--- src/rtl/bus_arb_pkg.sv ---
// -----------------------------------------------------------------------------
// bus_arb_pkg
// Shared types and constants for the two-master data-bus arbiter.
//   arb_state_t       : arbiter ownership state (IDLE, OWN0, OWN1)
//   master_id_t       : identifies master 0 (CPU load/store) or master 1 (DMA)
//   DEFAULT_MAX_BURST : default burst bound while the other master waits
// -----------------------------------------------------------------------------
package bus_arb_pkg;

    typedef enum logic [1:0] {
        IDLE = 2'd0,
        OWN0 = 2'd1,
        OWN1 = 2'd2
    } arb_state_t;

    typedef logic master_id_t;

    localparam master_id_t MID_M0 = 1'b0;
    localparam master_id_t MID_M1 = 1'b1;

    localparam int DEFAULT_MAX_BURST = 4;

    // Ownership state that corresponds to a master id.
    function automatic arb_state_t own_state(input master_id_t mid);
        return (mid == MID_M1) ? OWN1 : OWN0;
    endfunction

endpackage

--- src/rtl/bus_arbiter_if.sv ---
// -----------------------------------------------------------------------------
// bus_arbiter_if
// Groups both master request ports and the bus-interface-unit side of the
// shared data bus.
//   m0_* / m1_* : req, addr, wdata, we (from masters); gnt, rdata, rvalid (to)
//   daddr, dwdata, dwe : driven towards the bus interface unit
//   drdata             : combinational read data from the bus interface unit
// Modports:
//   slave  : the arbiter's view (serves the masters, drives the bus)
//   master : the environment's view (masters plus bus interface unit)
// -----------------------------------------------------------------------------
interface bus_arbiter_if;

    logic        m0_req;
    logic [31:0] m0_addr;
    logic [31:0] m0_wdata;
    logic [3:0]  m0_we;
    logic        m0_gnt;
    logic [31:0] m0_rdata;
    logic        m0_rvalid;

    logic        m1_req;
    logic [31:0] m1_addr;
    logic [31:0] m1_wdata;
    logic [3:0]  m1_we;
    logic        m1_gnt;
    logic [31:0] m1_rdata;
    logic        m1_rvalid;

    logic [31:0] daddr;
    logic [31:0] dwdata;
    logic [3:0]  dwe;
    logic [31:0] drdata;

    modport slave (
        input  m0_req, m0_addr, m0_wdata, m0_we,
        input  m1_req, m1_addr, m1_wdata, m1_we,
        input  drdata,
        output m0_gnt, m0_rdata, m0_rvalid,
        output m1_gnt, m1_rdata, m1_rvalid,
        output daddr, dwdata, dwe
    );

    modport master (
        output m0_req, m0_addr, m0_wdata, m0_we,
        output m1_req, m1_addr, m1_wdata, m1_we,
        output drdata,
        input  m0_gnt, m0_rdata, m0_rvalid,
        input  m1_gnt, m1_rdata, m1_rvalid,
        input  daddr, dwdata, dwe
    );

endinterface

--- src/rtl/bus_arb_pick.sv ---
// -----------------------------------------------------------------------------
// bus_arb_pick
// Combinational next-owner selection for bus_arbiter.
//   state      : current ownership state
//   req        : request vector, bit 0 = master 0, bit 1 = master 1
//   last_owner : master most recently granted (round-robin tie-break)
//   at_limit   : owner's burst counter has reached MAX_BURST-1
//   next_state : ownership state for the next cycle
// Build option ARB_ROUND_ROBIN_EN:
//   defined     : IDLE ties go to the master that is not last_owner, and the
//                 burst bound applies to both masters.
//   not defined : fixed priority; master 0 wins ties, preempts master 1 after
//                 its current beat, and is never burst-limited.
// -----------------------------------------------------------------------------
module bus_arb_pick
    import bus_arb_pkg::*;
(
    input  arb_state_t state,
    input  logic [1:0] req,
    input  master_id_t last_owner,
    input  logic       at_limit,
    output arb_state_t next_state
);

    arb_state_t tie_winner;
    logic       yield0;   // OWN0 hands over while both request
    logic       yield1;   // OWN1 hands over while both request

`ifdef ARB_ROUND_ROBIN_EN
    assign tie_winner = own_state(~last_owner);
    assign yield0     = at_limit;
    assign yield1     = at_limit;
`else
    logic unused_pick_inputs;
    assign unused_pick_inputs = at_limit ^ last_owner;

    assign tie_winner = OWN0;
    assign yield0     = 1'b0;
    // Holding OWN1 with m1_req high means this cycle is a beat, so m0 takes
    // over on the closing edge of that beat.
    assign yield1     = 1'b1;
`endif

    // NOTE: every output of a combinational block gets a default before any
    // branch; a path that leaves it unassigned would infer a latch.
    always_comb begin
        next_state = state;
        case (state)
            IDLE: begin
                if (req == 2'b11)  next_state = tie_winner;
                else if (req[0])   next_state = OWN0;
                else if (req[1])   next_state = OWN1;
                else               next_state = IDLE;
            end
            OWN0: begin
                if (!req[0])                next_state = req[1] ? OWN1 : IDLE;
                else if (req[1] && yield0)  next_state = OWN1;
            end
            OWN1: begin
                if (!req[1])                next_state = req[0] ? OWN0 : IDLE;
                else if (req[0] && yield1)  next_state = OWN0;
            end
            default: next_state = IDLE;
        endcase
    end

endmodule

--- src/rtl/bus_arbiter.sv ---
// -----------------------------------------------------------------------------
// bus_arbiter
// Shares the single CPU-side data bus between the CPU load/store port
// (master 0) and the pattern-matching DMA engine (master 1). One owner at a
// time, registered grant, bounded bursts, registered read-data return.
// Parameters:
//   MAX_BURST : beats granted back-to-back to one master while the other
//               requests (1..15)
// Ports:
//   clk   : system clock, all state on the rising edge
//   reset : asynchronous, active-low reset
//   bus   : bus_arbiter_if.slave (both masters plus bus interface unit)
// Build option ARB_ROUND_ROBIN_EN selects round-robin arbitration (see
// bus_arb_pick); the default build is fixed priority to master 0.
// -----------------------------------------------------------------------------
module bus_arbiter
    import bus_arb_pkg::*;
#(
    parameter int MAX_BURST = DEFAULT_MAX_BURST
)
(
    input  logic         clk,
    input  logic         reset,
    bus_arbiter_if.slave bus
);

    localparam logic [3:0] BURST_LAST = 4'(MAX_BURST - 1);

    arb_state_t  state;
    arb_state_t  next_state;
    logic [3:0]  burst_cnt;
    master_id_t  last_owner;
    logic [31:0] m0_rdata_q;
    logic [31:0] m1_rdata_q;
    logic        m0_rvalid_q;
    logic        m1_rvalid_q;

    logic beat0;
    logic beat1;
    logic owner_change;
    logic at_limit;

    assign beat0        = bus.m0_req && (state == OWN0);
    assign beat1        = bus.m1_req && (state == OWN1);
    assign owner_change = (next_state != state);
    assign at_limit     = (burst_cnt == BURST_LAST);

    bus_arb_pick u_pick (
        .state      (state),
        .req        ({bus.m1_req, bus.m0_req}),
        .last_owner (last_owner),
        .at_limit   (at_limit),
        .next_state (next_state)
    );

    // NOTE: sequential state uses non-blocking assignments so every register
    // samples pre-edge values, independent of statement order.
    always_ff @(posedge clk or negedge reset) begin
        if (!reset) begin
            state <= IDLE;
        end else begin
            state <= next_state;
        end
    end

    // Counts the owner's beats; any change of state (including dropping to
    // IDLE) starts the count over for whoever owns the bus next.
    always_ff @(posedge clk or negedge reset) begin
        if (!reset) begin
            burst_cnt  <= 4'd0;
            last_owner <= MID_M1;
        end else begin
            if (owner_change)             burst_cnt <= 4'd0;
            else if (beat0 || beat1)      burst_cnt <= burst_cnt + 4'd1;

            if (owner_change && next_state == OWN0) last_owner <= MID_M0;
            if (owner_change && next_state == OWN1) last_owner <= MID_M1;
        end
    end

    // NOTE: the read-data holding registers are plain flops, not a memory,
    // so they are reset to give masters a defined value before the first read.
    // A reset during a read beat clears rvalid, abandoning that beat.
    always_ff @(posedge clk or negedge reset) begin
        if (!reset) begin
            m0_rdata_q  <= 32'd0;
            m1_rdata_q  <= 32'd0;
            m0_rvalid_q <= 1'b0;
            m1_rvalid_q <= 1'b0;
        end else begin
            m0_rvalid_q <= beat0 && (bus.m0_we == 4'd0);
            m1_rvalid_q <= beat1 && (bus.m1_we == 4'd0);
            if (beat0 && (bus.m0_we == 4'd0)) m0_rdata_q <= bus.drdata;
            if (beat1 && (bus.m1_we == 4'd0)) m1_rdata_q <= bus.drdata;
        end
    end

    // Bus mux: the owner's request gates dwe so the req-drop cycle, which
    // still shows gnt, never writes.
    always_comb begin
        bus.daddr  = 32'd0;
        bus.dwdata = 32'd0;
        bus.dwe    = 4'd0;
        case (state)
            OWN0: begin
                bus.daddr  = bus.m0_addr;
                bus.dwdata = bus.m0_wdata;
                bus.dwe    = bus.m0_we & {4{bus.m0_req}};
            end
            OWN1: begin
                bus.daddr  = bus.m1_addr;
                bus.dwdata = bus.m1_wdata;
                bus.dwe    = bus.m1_we & {4{bus.m1_req}};
            end
            default: ;
        endcase
    end

    assign bus.m0_gnt    = (state == OWN0);
    assign bus.m1_gnt    = (state == OWN1);
    assign bus.m0_rdata  = m0_rdata_q;
    assign bus.m1_rdata  = m1_rdata_q;
    assign bus.m0_rvalid = m0_rvalid_q;
    assign bus.m1_rvalid = m1_rvalid_q;

endmodule

--- src/flat_wrapper.sv ---
// flat-port wrapper written by rule: the top's interface ports become plain ports
module bus_arbiter_flat import bus_arb_pkg::*;
#(
    parameter int MAX_BURST = DEFAULT_MAX_BURST
)
  (clk, reset, bus_m0_req, bus_m0_addr, bus_m0_wdata, bus_m0_we, bus_m1_req, bus_m1_addr, bus_m1_wdata, bus_m1_we, bus_drdata, bus_m0_gnt, bus_m0_rdata, bus_m0_rvalid, bus_m1_gnt, bus_m1_rdata, bus_m1_rvalid, bus_daddr, bus_dwdata, bus_dwe);
  bus_arbiter_if bus_i ();
  input  logic clk;
  input  logic reset;
  input wire logic [$bits(bus_i.m0_req)-1:0] bus_m0_req;
  input wire logic [$bits(bus_i.m0_addr)-1:0] bus_m0_addr;
  input wire logic [$bits(bus_i.m0_wdata)-1:0] bus_m0_wdata;
  input wire logic [$bits(bus_i.m0_we)-1:0] bus_m0_we;
  input wire logic [$bits(bus_i.m1_req)-1:0] bus_m1_req;
  input wire logic [$bits(bus_i.m1_addr)-1:0] bus_m1_addr;
  input wire logic [$bits(bus_i.m1_wdata)-1:0] bus_m1_wdata;
  input wire logic [$bits(bus_i.m1_we)-1:0] bus_m1_we;
  input wire logic [$bits(bus_i.drdata)-1:0] bus_drdata;
  output wire logic [$bits(bus_i.m0_gnt)-1:0] bus_m0_gnt;
  output wire logic [$bits(bus_i.m0_rdata)-1:0] bus_m0_rdata;
  output wire logic [$bits(bus_i.m0_rvalid)-1:0] bus_m0_rvalid;
  output wire logic [$bits(bus_i.m1_gnt)-1:0] bus_m1_gnt;
  output wire logic [$bits(bus_i.m1_rdata)-1:0] bus_m1_rdata;
  output wire logic [$bits(bus_i.m1_rvalid)-1:0] bus_m1_rvalid;
  output wire logic [$bits(bus_i.daddr)-1:0] bus_daddr;
  output wire logic [$bits(bus_i.dwdata)-1:0] bus_dwdata;
  output wire logic [$bits(bus_i.dwe)-1:0] bus_dwe;
  assign bus_i.m0_req = bus_m0_req;
  assign bus_i.m0_addr = bus_m0_addr;
  assign bus_i.m0_wdata = bus_m0_wdata;
  assign bus_i.m0_we = bus_m0_we;
  assign bus_i.m1_req = bus_m1_req;
  assign bus_i.m1_addr = bus_m1_addr;
  assign bus_i.m1_wdata = bus_m1_wdata;
  assign bus_i.m1_we = bus_m1_we;
  assign bus_i.drdata = bus_drdata;
  assign bus_m0_gnt = bus_i.m0_gnt;
  assign bus_m0_rdata = bus_i.m0_rdata;
  assign bus_m0_rvalid = bus_i.m0_rvalid;
  assign bus_m1_gnt = bus_i.m1_gnt;
  assign bus_m1_rdata = bus_i.m1_rdata;
  assign bus_m1_rvalid = bus_i.m1_rvalid;
  assign bus_daddr = bus_i.daddr;
  assign bus_dwdata = bus_i.dwdata;
  assign bus_dwe = bus_i.dwe;
  bus_arbiter #(.MAX_BURST(MAX_BURST)) u_core (.clk(clk), .reset(reset), .bus(bus_i));
endmodule
--- config.mk ---
export PLATFORM = ihp-sg13g2
export DESIGN_NAME = bus_arbiter_flat
export DESIGN_NICKNAME = d
export VERILOG_FILES = /design/src/rtl/bus_arb_pkg.sv /design/src/rtl/bus_arbiter_if.sv /design/src/rtl/bus_arb_pick.sv /design/src/rtl/bus_arbiter.sv /design/src/flat_wrapper.sv
export SDC_FILE = /design/constraint.sdc
export NUM_CORES = 1
export LEC_CHECK = 0
export BUFFER_PORTS_ARGS = -buffer_cell sg13g2_buf_2
export CORE_AREA = 18 18 140 143
export CTS_CLUSTER_SIZE = 8
export DETAILED_ROUTE_END_ITERATION = 16
export DIE_AREA = 0 0 158 161
export GPL_TIMING_DRIVEN = 0
export PLACE_DENSITY = 0.93
export SYNTH_ARGS = -nofsm -noshare
export SYNTH_HDL_FRONTEND = slang
export SYNTH_SLANG_ARGS = --single-unit
--- constraint.sdc ---
create_clock -name clk -period 1.1 [get_ports clk]
set_input_delay 0.165 -clock clk [delete_from_list [all_inputs] [get_ports clk]]
set_output_delay 0.165 -clock clk [all_outputs]
set_load 0.02 [all_outputs]
==> results of run 1 <==
[registers in the layout (all words and copies together), names as in the netlist]
| signal | cells |
|---|---|
| u_core.bus.m0_rdata | 32 |
| u_core.state | 2 |
| u_core.bus.m1_rvalid | 1 |
| u_core.bus.m0_rvalid | 1 |
| u_core.bus.m1_rdata | 32 |
[metal layers]
layer	up-vias	wire length, um
Metal5	-	109
Metal1	1896	-
Metal3	354	11200
Metal4	19	3660
Metal2	2037	13300
[power groups by stage]
stage	combinational (mW)	sequential (mW)	clock, mW
after detailed placement	1.31	3.88	0
after floorplan	0.415	4.03	0
after global placement	1.24	3.86	0
after global routing	1.85	3.88	1.99
after CTS	1.51	3.85	1.86
final	1.78	3.85	1.85
[logic make-up after synthesis]
group	share of synthesized area
mux	0.194
flops	0.556
compound gates	0.125
buf+inv	0.107
simple gates	0.0188
[metrics by stage]
stage               total power [mW]   util
detailed placement              5.19  0.614
global placement                5.11  0.598
finish                          7.48  0.774
floorplan                       4.44      -
CTS                             7.23  0.716
global route                    7.72  0.774
[layout make-up]
class | instances | area (um^2)
clock buffers | 17 | 392
plain buffers | 23 | 655
flip-flops and latches | 68 | 3330
fillers | 500 | 3310
repair buffers | 360 | 4490
inverters | 71 | 408
multi-input cells | 146 | 2030
clock inverters | 12 | 65.3
[what timing repair did]
action | CTS | global route
hold buffers | 1 | 0
pin swaps | 21 | 34
gates resized for setup | 112 | 65
setup buffers | 9 | 12
setup endpoints to repair | 118 | 123
hold endpoints to repair | 1 | 0
[how the worst max path moves through the flow]
stage,cells past startpoint,slack (ns),to
floorplan,6,0.13,bus_daddr[10]
global placement,1,-0.1,u_core.bus.m1_rdata[28]
detailed placement,8,-0.26,bus_daddr[15]
CTS,8,-0.27,bus_daddr[15]
global route,9,-0.44,bus_daddr[15]
finish,9,-0.41,bus_daddr[15]
[layout by cell type, fill, tap and decap left out, drive strengths merged]
cell type,instances
inv,83
buf,399
dfrbpq,68
mux2,64
nand3,6
nor2b,2
nand2,2
a21oi,2
a22oi,64
nor4,2
dlygate4sd3,1
o21ai,4
[critical path: cells and delay by family, from the launching register on]
family | cells | cell delay (ns)
AO/OA/AOI/OAI | 1 | 0.19
buffers and inverters | 7 | 0.60
flip-flops | 1 | 0.19
AND/OR/NAND/NOR | 1 | 0.03
==> results.ini, run 1 <==
[synthesis]
netlist.area_leader.share = 0.556
yosysTopAreaCell = dfrbpq_1
syn_area_mm2 = 0.00600
synth_cells = 308
synth_nets = 480
synthFlopType = dfrbpq_1
ys_ff_latch = 68
synth.avg_cell_area_um2 = 19.5
synthTopCellsByArea = dfrbpq_1, mux2_1, a22oi_1
synth.distinct_cells = 15
synth_warnings = 1
ys_seq_area_frac = 0.556
synthTopCellsByCount = inv_1, dfrbpq_1, a22oi_1, mux2_1, buf_1
yosysMostFrequentCell = inv_1

[floorplan]
die_h_um = 161
die_w_um = 158
coreArea_mm2 = 0.0147
ios = 308
start_util = 0.408
die-area_mm2 = 0.0254
tapcell.inserted = 0
core.rowCount = 32

[global_routing]
grt_pass1_wl_um = 34800
grt_usage = 0.127
grt_pass1_vias = 4127
grt_most_used_layer = Metal2
grt_use_metal3 = 0.191
grt_use_metal4 = 0.0176
metal2_usage = 0.313
grt_max_degree = 17
antenna_found_initial = 0
overflow = 0

[routing]
firstDrtPassIters = 4
wl_per_cell_um = 40.5
detail_route.iter0.violations = 478
viasPerCell = 6.18
drcViolationCount = 0
wl_um = 28200
postRouteAntennaNets = 0
route.vias.total = 4306

[clock_tree]
cts_buffers = 17
cts_sinks = 68
cts_tree = built
clk-insertion-delay-late_ns = 0.33
h-tree-depth = 4
cts_buffer_depth = 2
clkTransAtPathRegs_ns = 0.03
root_buffer = buf_4

[place]
placed_area_mm2 = 0.00901
portBuffers = 307
dpl_worst_slack_ns = -0.261
hpwl_um = 18800
dpl.cell_count = 647
gp_congestion = 0.686

[timing]
setup_viol = 119
worst_pin_slew_ns = 0.235
slew_headroom = 0.906
hold_viol = 0
period_share = 1.38
drv_fanout = 1
finClkSkew_ns = 0.00316
max_freq_mhz = 661
fin_setup_tns_ns = -19.26
slew_viol_final = 0
whs_ns = 0.0345
fin_ws_ns = -0.413
rsz0062_at_grt = true
fin_crit_ns = 1.51

[power_and_ir_drop]
peakVddDrop_uv = 12800
seqPwrFrac = 0.515
p_per_area_mw_per_mm2 = 658
p_sw_frac = 0.224
leakagePower_nw = 367
p_switching_mw = 1.68
pwr-share-clk = 0.247
internal_power_mw = 5.80
pwr-share-comb = 0.238

[worst_setup_path]
slowest_delay_ns = 0.19
ff2ff_path_depth = 7
cp_max_fo = 8
required_ns = 0.94
startpoint = u_core.state[1]
crit_chain = buf_2 -> nor2b_2 -> buf_8 -> buf_16 -> buf_16 -> buf_16 -> a22oi_1 -> inv_2 -> buf_8
r2r-end = u_core.bus.m1_rdata[1]
critical_path.endpoint_type = output port
crit_slowest_cell = dfrbpq_2
crit_arrival_ns = 1.35
worst-setup-path-type = reg -> out
crit_path_start_kind = register
cpMostUsedCell = buf_16
reg2reg_slack_ns = -0.05
worst_r2r_startpoint = u_core.state[1]

[worst_hold_path]
min_path_cells = 2
hold_class = in -> reg
hold_end = u_core.bus.m0_rdata[24]
hold_start = bus_drdata[24]

[cells_and_area]
syn_to_final_growth_pct = 89.7
fin_area_mm2 = 0.0114
drive_gt1_frac = 0.565
fin_cells = 697
diodes = 0
layout.nets = 859

[outcome]
status = finished, violations left
violations = fanout limit, setup timing

[flow_run]
drv_cap = 0

Note: power is estimated with default switching activity, not from simulation.
==> inputs of run 2 (changes only) <==
Settings changed: CELL_PAD_IN_SITES_DETAIL_PLACEMENT set to 2, CELL_PAD_IN_SITES_GLOBAL_PLACEMENT set to 2, CORE_AREA 18 18 140 143 to 18 18 181 184, DIE_AREA 0 0 158 161 to 0 0 199 202, PLACE_DENSITY 0.93 to 0.91.
==> run 2 against run 1 <==
First-iteration DRC count decreased by 54%. Die area rose by 58%. The run still ends with fanout limit, setup timing unresolved. Sequential share of layout area shrank 1.7 points. Non-clock buffer count rose by 2. Critical endpoint is now bus_dwdata[0]. Sequential power hardly changed. Global-route usage shrank 4.1 points. Total power is 17% higher. Final cell count increased by 0.29%. Wire length up 1.6%.
==> results.ini, run 2 (synthesized netlist as in run 1, its figures left out) <==
[outcome]
status = finished, violations left
violations = fanout limit, setup timing

[power_and_ir_drop]
pwr-share-clk = 0.360
p_switching_mw = 1.89
p_sw_frac = 0.215
pwr-share-comb = 0.200
internal_power_mw = 6.89
fin_total_pwr_mw = 8.78
seqPwrFrac = 0.440
leakagePower_nw = 1040
p_per_area_mw_per_mm2 = 728
peakVddDrop_uv = 10800

[global_routing]
overflow = 0
grt_usage = 0.0866
antenna_found_initial = 0
grt_max_degree = 17
grt_pass1_vias = 4165
grt_pass1_wl_um = 37800

[worst_setup_path]
ff2ff_path_depth = 9
cp_max_fo = 6
required_ns = 0.94
endpoint = bus_dwdata[0]
crit_arrival_ns = 1.23
reg2reg_slack_ns = -0.09
worst-setup-path-type = reg -> out
worst_r2r_startpoint = u_core.state[1]
crit_path_start_kind = register
critical_path.endpoint_type = output port
startpoint = u_core.state[1]
r2r-end = u_core.bus.m0_rdata[8]

[routing]
postRouteAntennaNets = 0
drcViolationCount = 0
wl_um = 28700
wl_per_cell_um = 41.1
firstDrtPassIters = 4
wl_metal2_um = 16300
route.metal4.wl_um = 649
detail_route.iter0.violations = 219
route.metal3.wl_um = 11700
route.vias.total = 3887
viasPerCell = 5.56

[timing]
worst_pin_slew_ns = 0.261
fin_setup_tns_ns = -15.32
finClkSkew_ns = 0.00922
slew_headroom = 0.896
hold_viol = 0
drv_fanout = 1
fin_ws_ns = -0.292
slew_viol_final = 0
period_share = 1.27
fin_crit_ns = 1.39
setup_viol = 112
max_freq_mhz = 718
whs_ns = 0.0556
rsz0062_at_grt = true

[cells_and_area]
multiInputGateArea_mm2 = 0.00203
fin_area_mm2 = 0.0121
fin_cells = 699
diodes = 0
drive_gt1_frac = 0.571
syn_to_final_growth_pct = 101
register_area_mm2 = 0.00333
final_util = 0.456
mostFrequentLayoutCell = buf_2
fillCellCount = 1643
final_cell_mix = buf_2, inv_1, dfrbpq_1
layout.nets = 861

[clock_tree]
root_buffer = buf_8
clk-insertion-delay-late_ns = 0.29
cts_buffers = 17
cts_tree = built
cts_sinks = 68
clkTransAtPathRegs_ns = 0.03
h-tree-depth = 4
cts_buffer_depth = 2

[worst_hold_path]
hold_class = in -> reg
hold_start = bus_m1_req
min_path_cells = 3

[place]
dpl_worst_slack_ns = -0.338
dpl.cell_count = 647
placed_area_mm2 = 0.00901
hpwl_um = 20700
gp_congestion = 0.627
portBuffers = 307

[floorplan]
tapcell.inserted = 0
core.rowCount = 43
coreArea_mm2 = 0.0264
die-area_mm2 = 0.0402
die_h_um = 202
ios = 308
start_util = 0.227
die_w_um = 199

[flow_run]
drv_cap = 0

[run 2: final cells by class]
| class | count | area share |
|---|---|---|
| inverters | 71 | 0.0340 |
| clock inverters | 12 | 0.00542 |
| clock buffers | 17 | 0.0622 |
| flip-flops and latches | 68 | 0.277 |
| multi-input cells | 146 | 0.169 |
| repair buffers | 363 | 0.396 |
| plain buffers | 22 | 0.0567 |
[run 2: timing repair]
action / 4_1_cts / 5_1_grt
hold buffers: 0 / 0
setup buffers: 18 / 6
resized for setup: 135 / 60
pin swaps: 16 / 29
endpoints found under the setup margin: 118 / 132
[run 2: worst min-delay path by stage]
stage | to | slack (ns)
3_5_place_dp | u_core.state[1] | 0.30
2_1_floorplan | u_core.state[1] | 0.25
3_3_place_gp | u_core.state[1] | 0.29
6_report | u_core.state[1] | 0.06
4_1_cts | u_core.state[1] | 0.03
5_1_grt | u_core.bus.m1_rdata[21] | 0.05
[run 2: critical path, cell delays in order (launching register included)]
cell	delay [ns]
dfrbpq_2	0.19
nor2b_2	0.10
buf_8	0.08
buf_16	0.08
buf_8	0.08
buf_16	0.07
a22oi_1	0.13
inv_1	0.11
buf_8	0.10
[run 2: layer usage]
metal   vias to the layer above  share of wire  track usage
Metal5                        -        0.00042            0
Metal4                        4          0.023     0.000968
Metal3                       76           0.41        0.132
Metal2                     1901           0.57        0.221
Metal1                     1906              -            -
[run 2: power by group through the flow]
stage / Clock [mW] / Combinational, mW / Sequential (mW)
2_1_floorplan: 0 / 0.415 / 4.03
3_3_place_gp: 0 / 1.27 / 3.87
3_5_place_dp: 0 / 1.33 / 3.88
4_1_cts: 3.19 / 1.55 / 3.86
5_1_grt: 3.33 / 1.85 / 3.88
6_report: 3.16 / 1.76 / 3.86
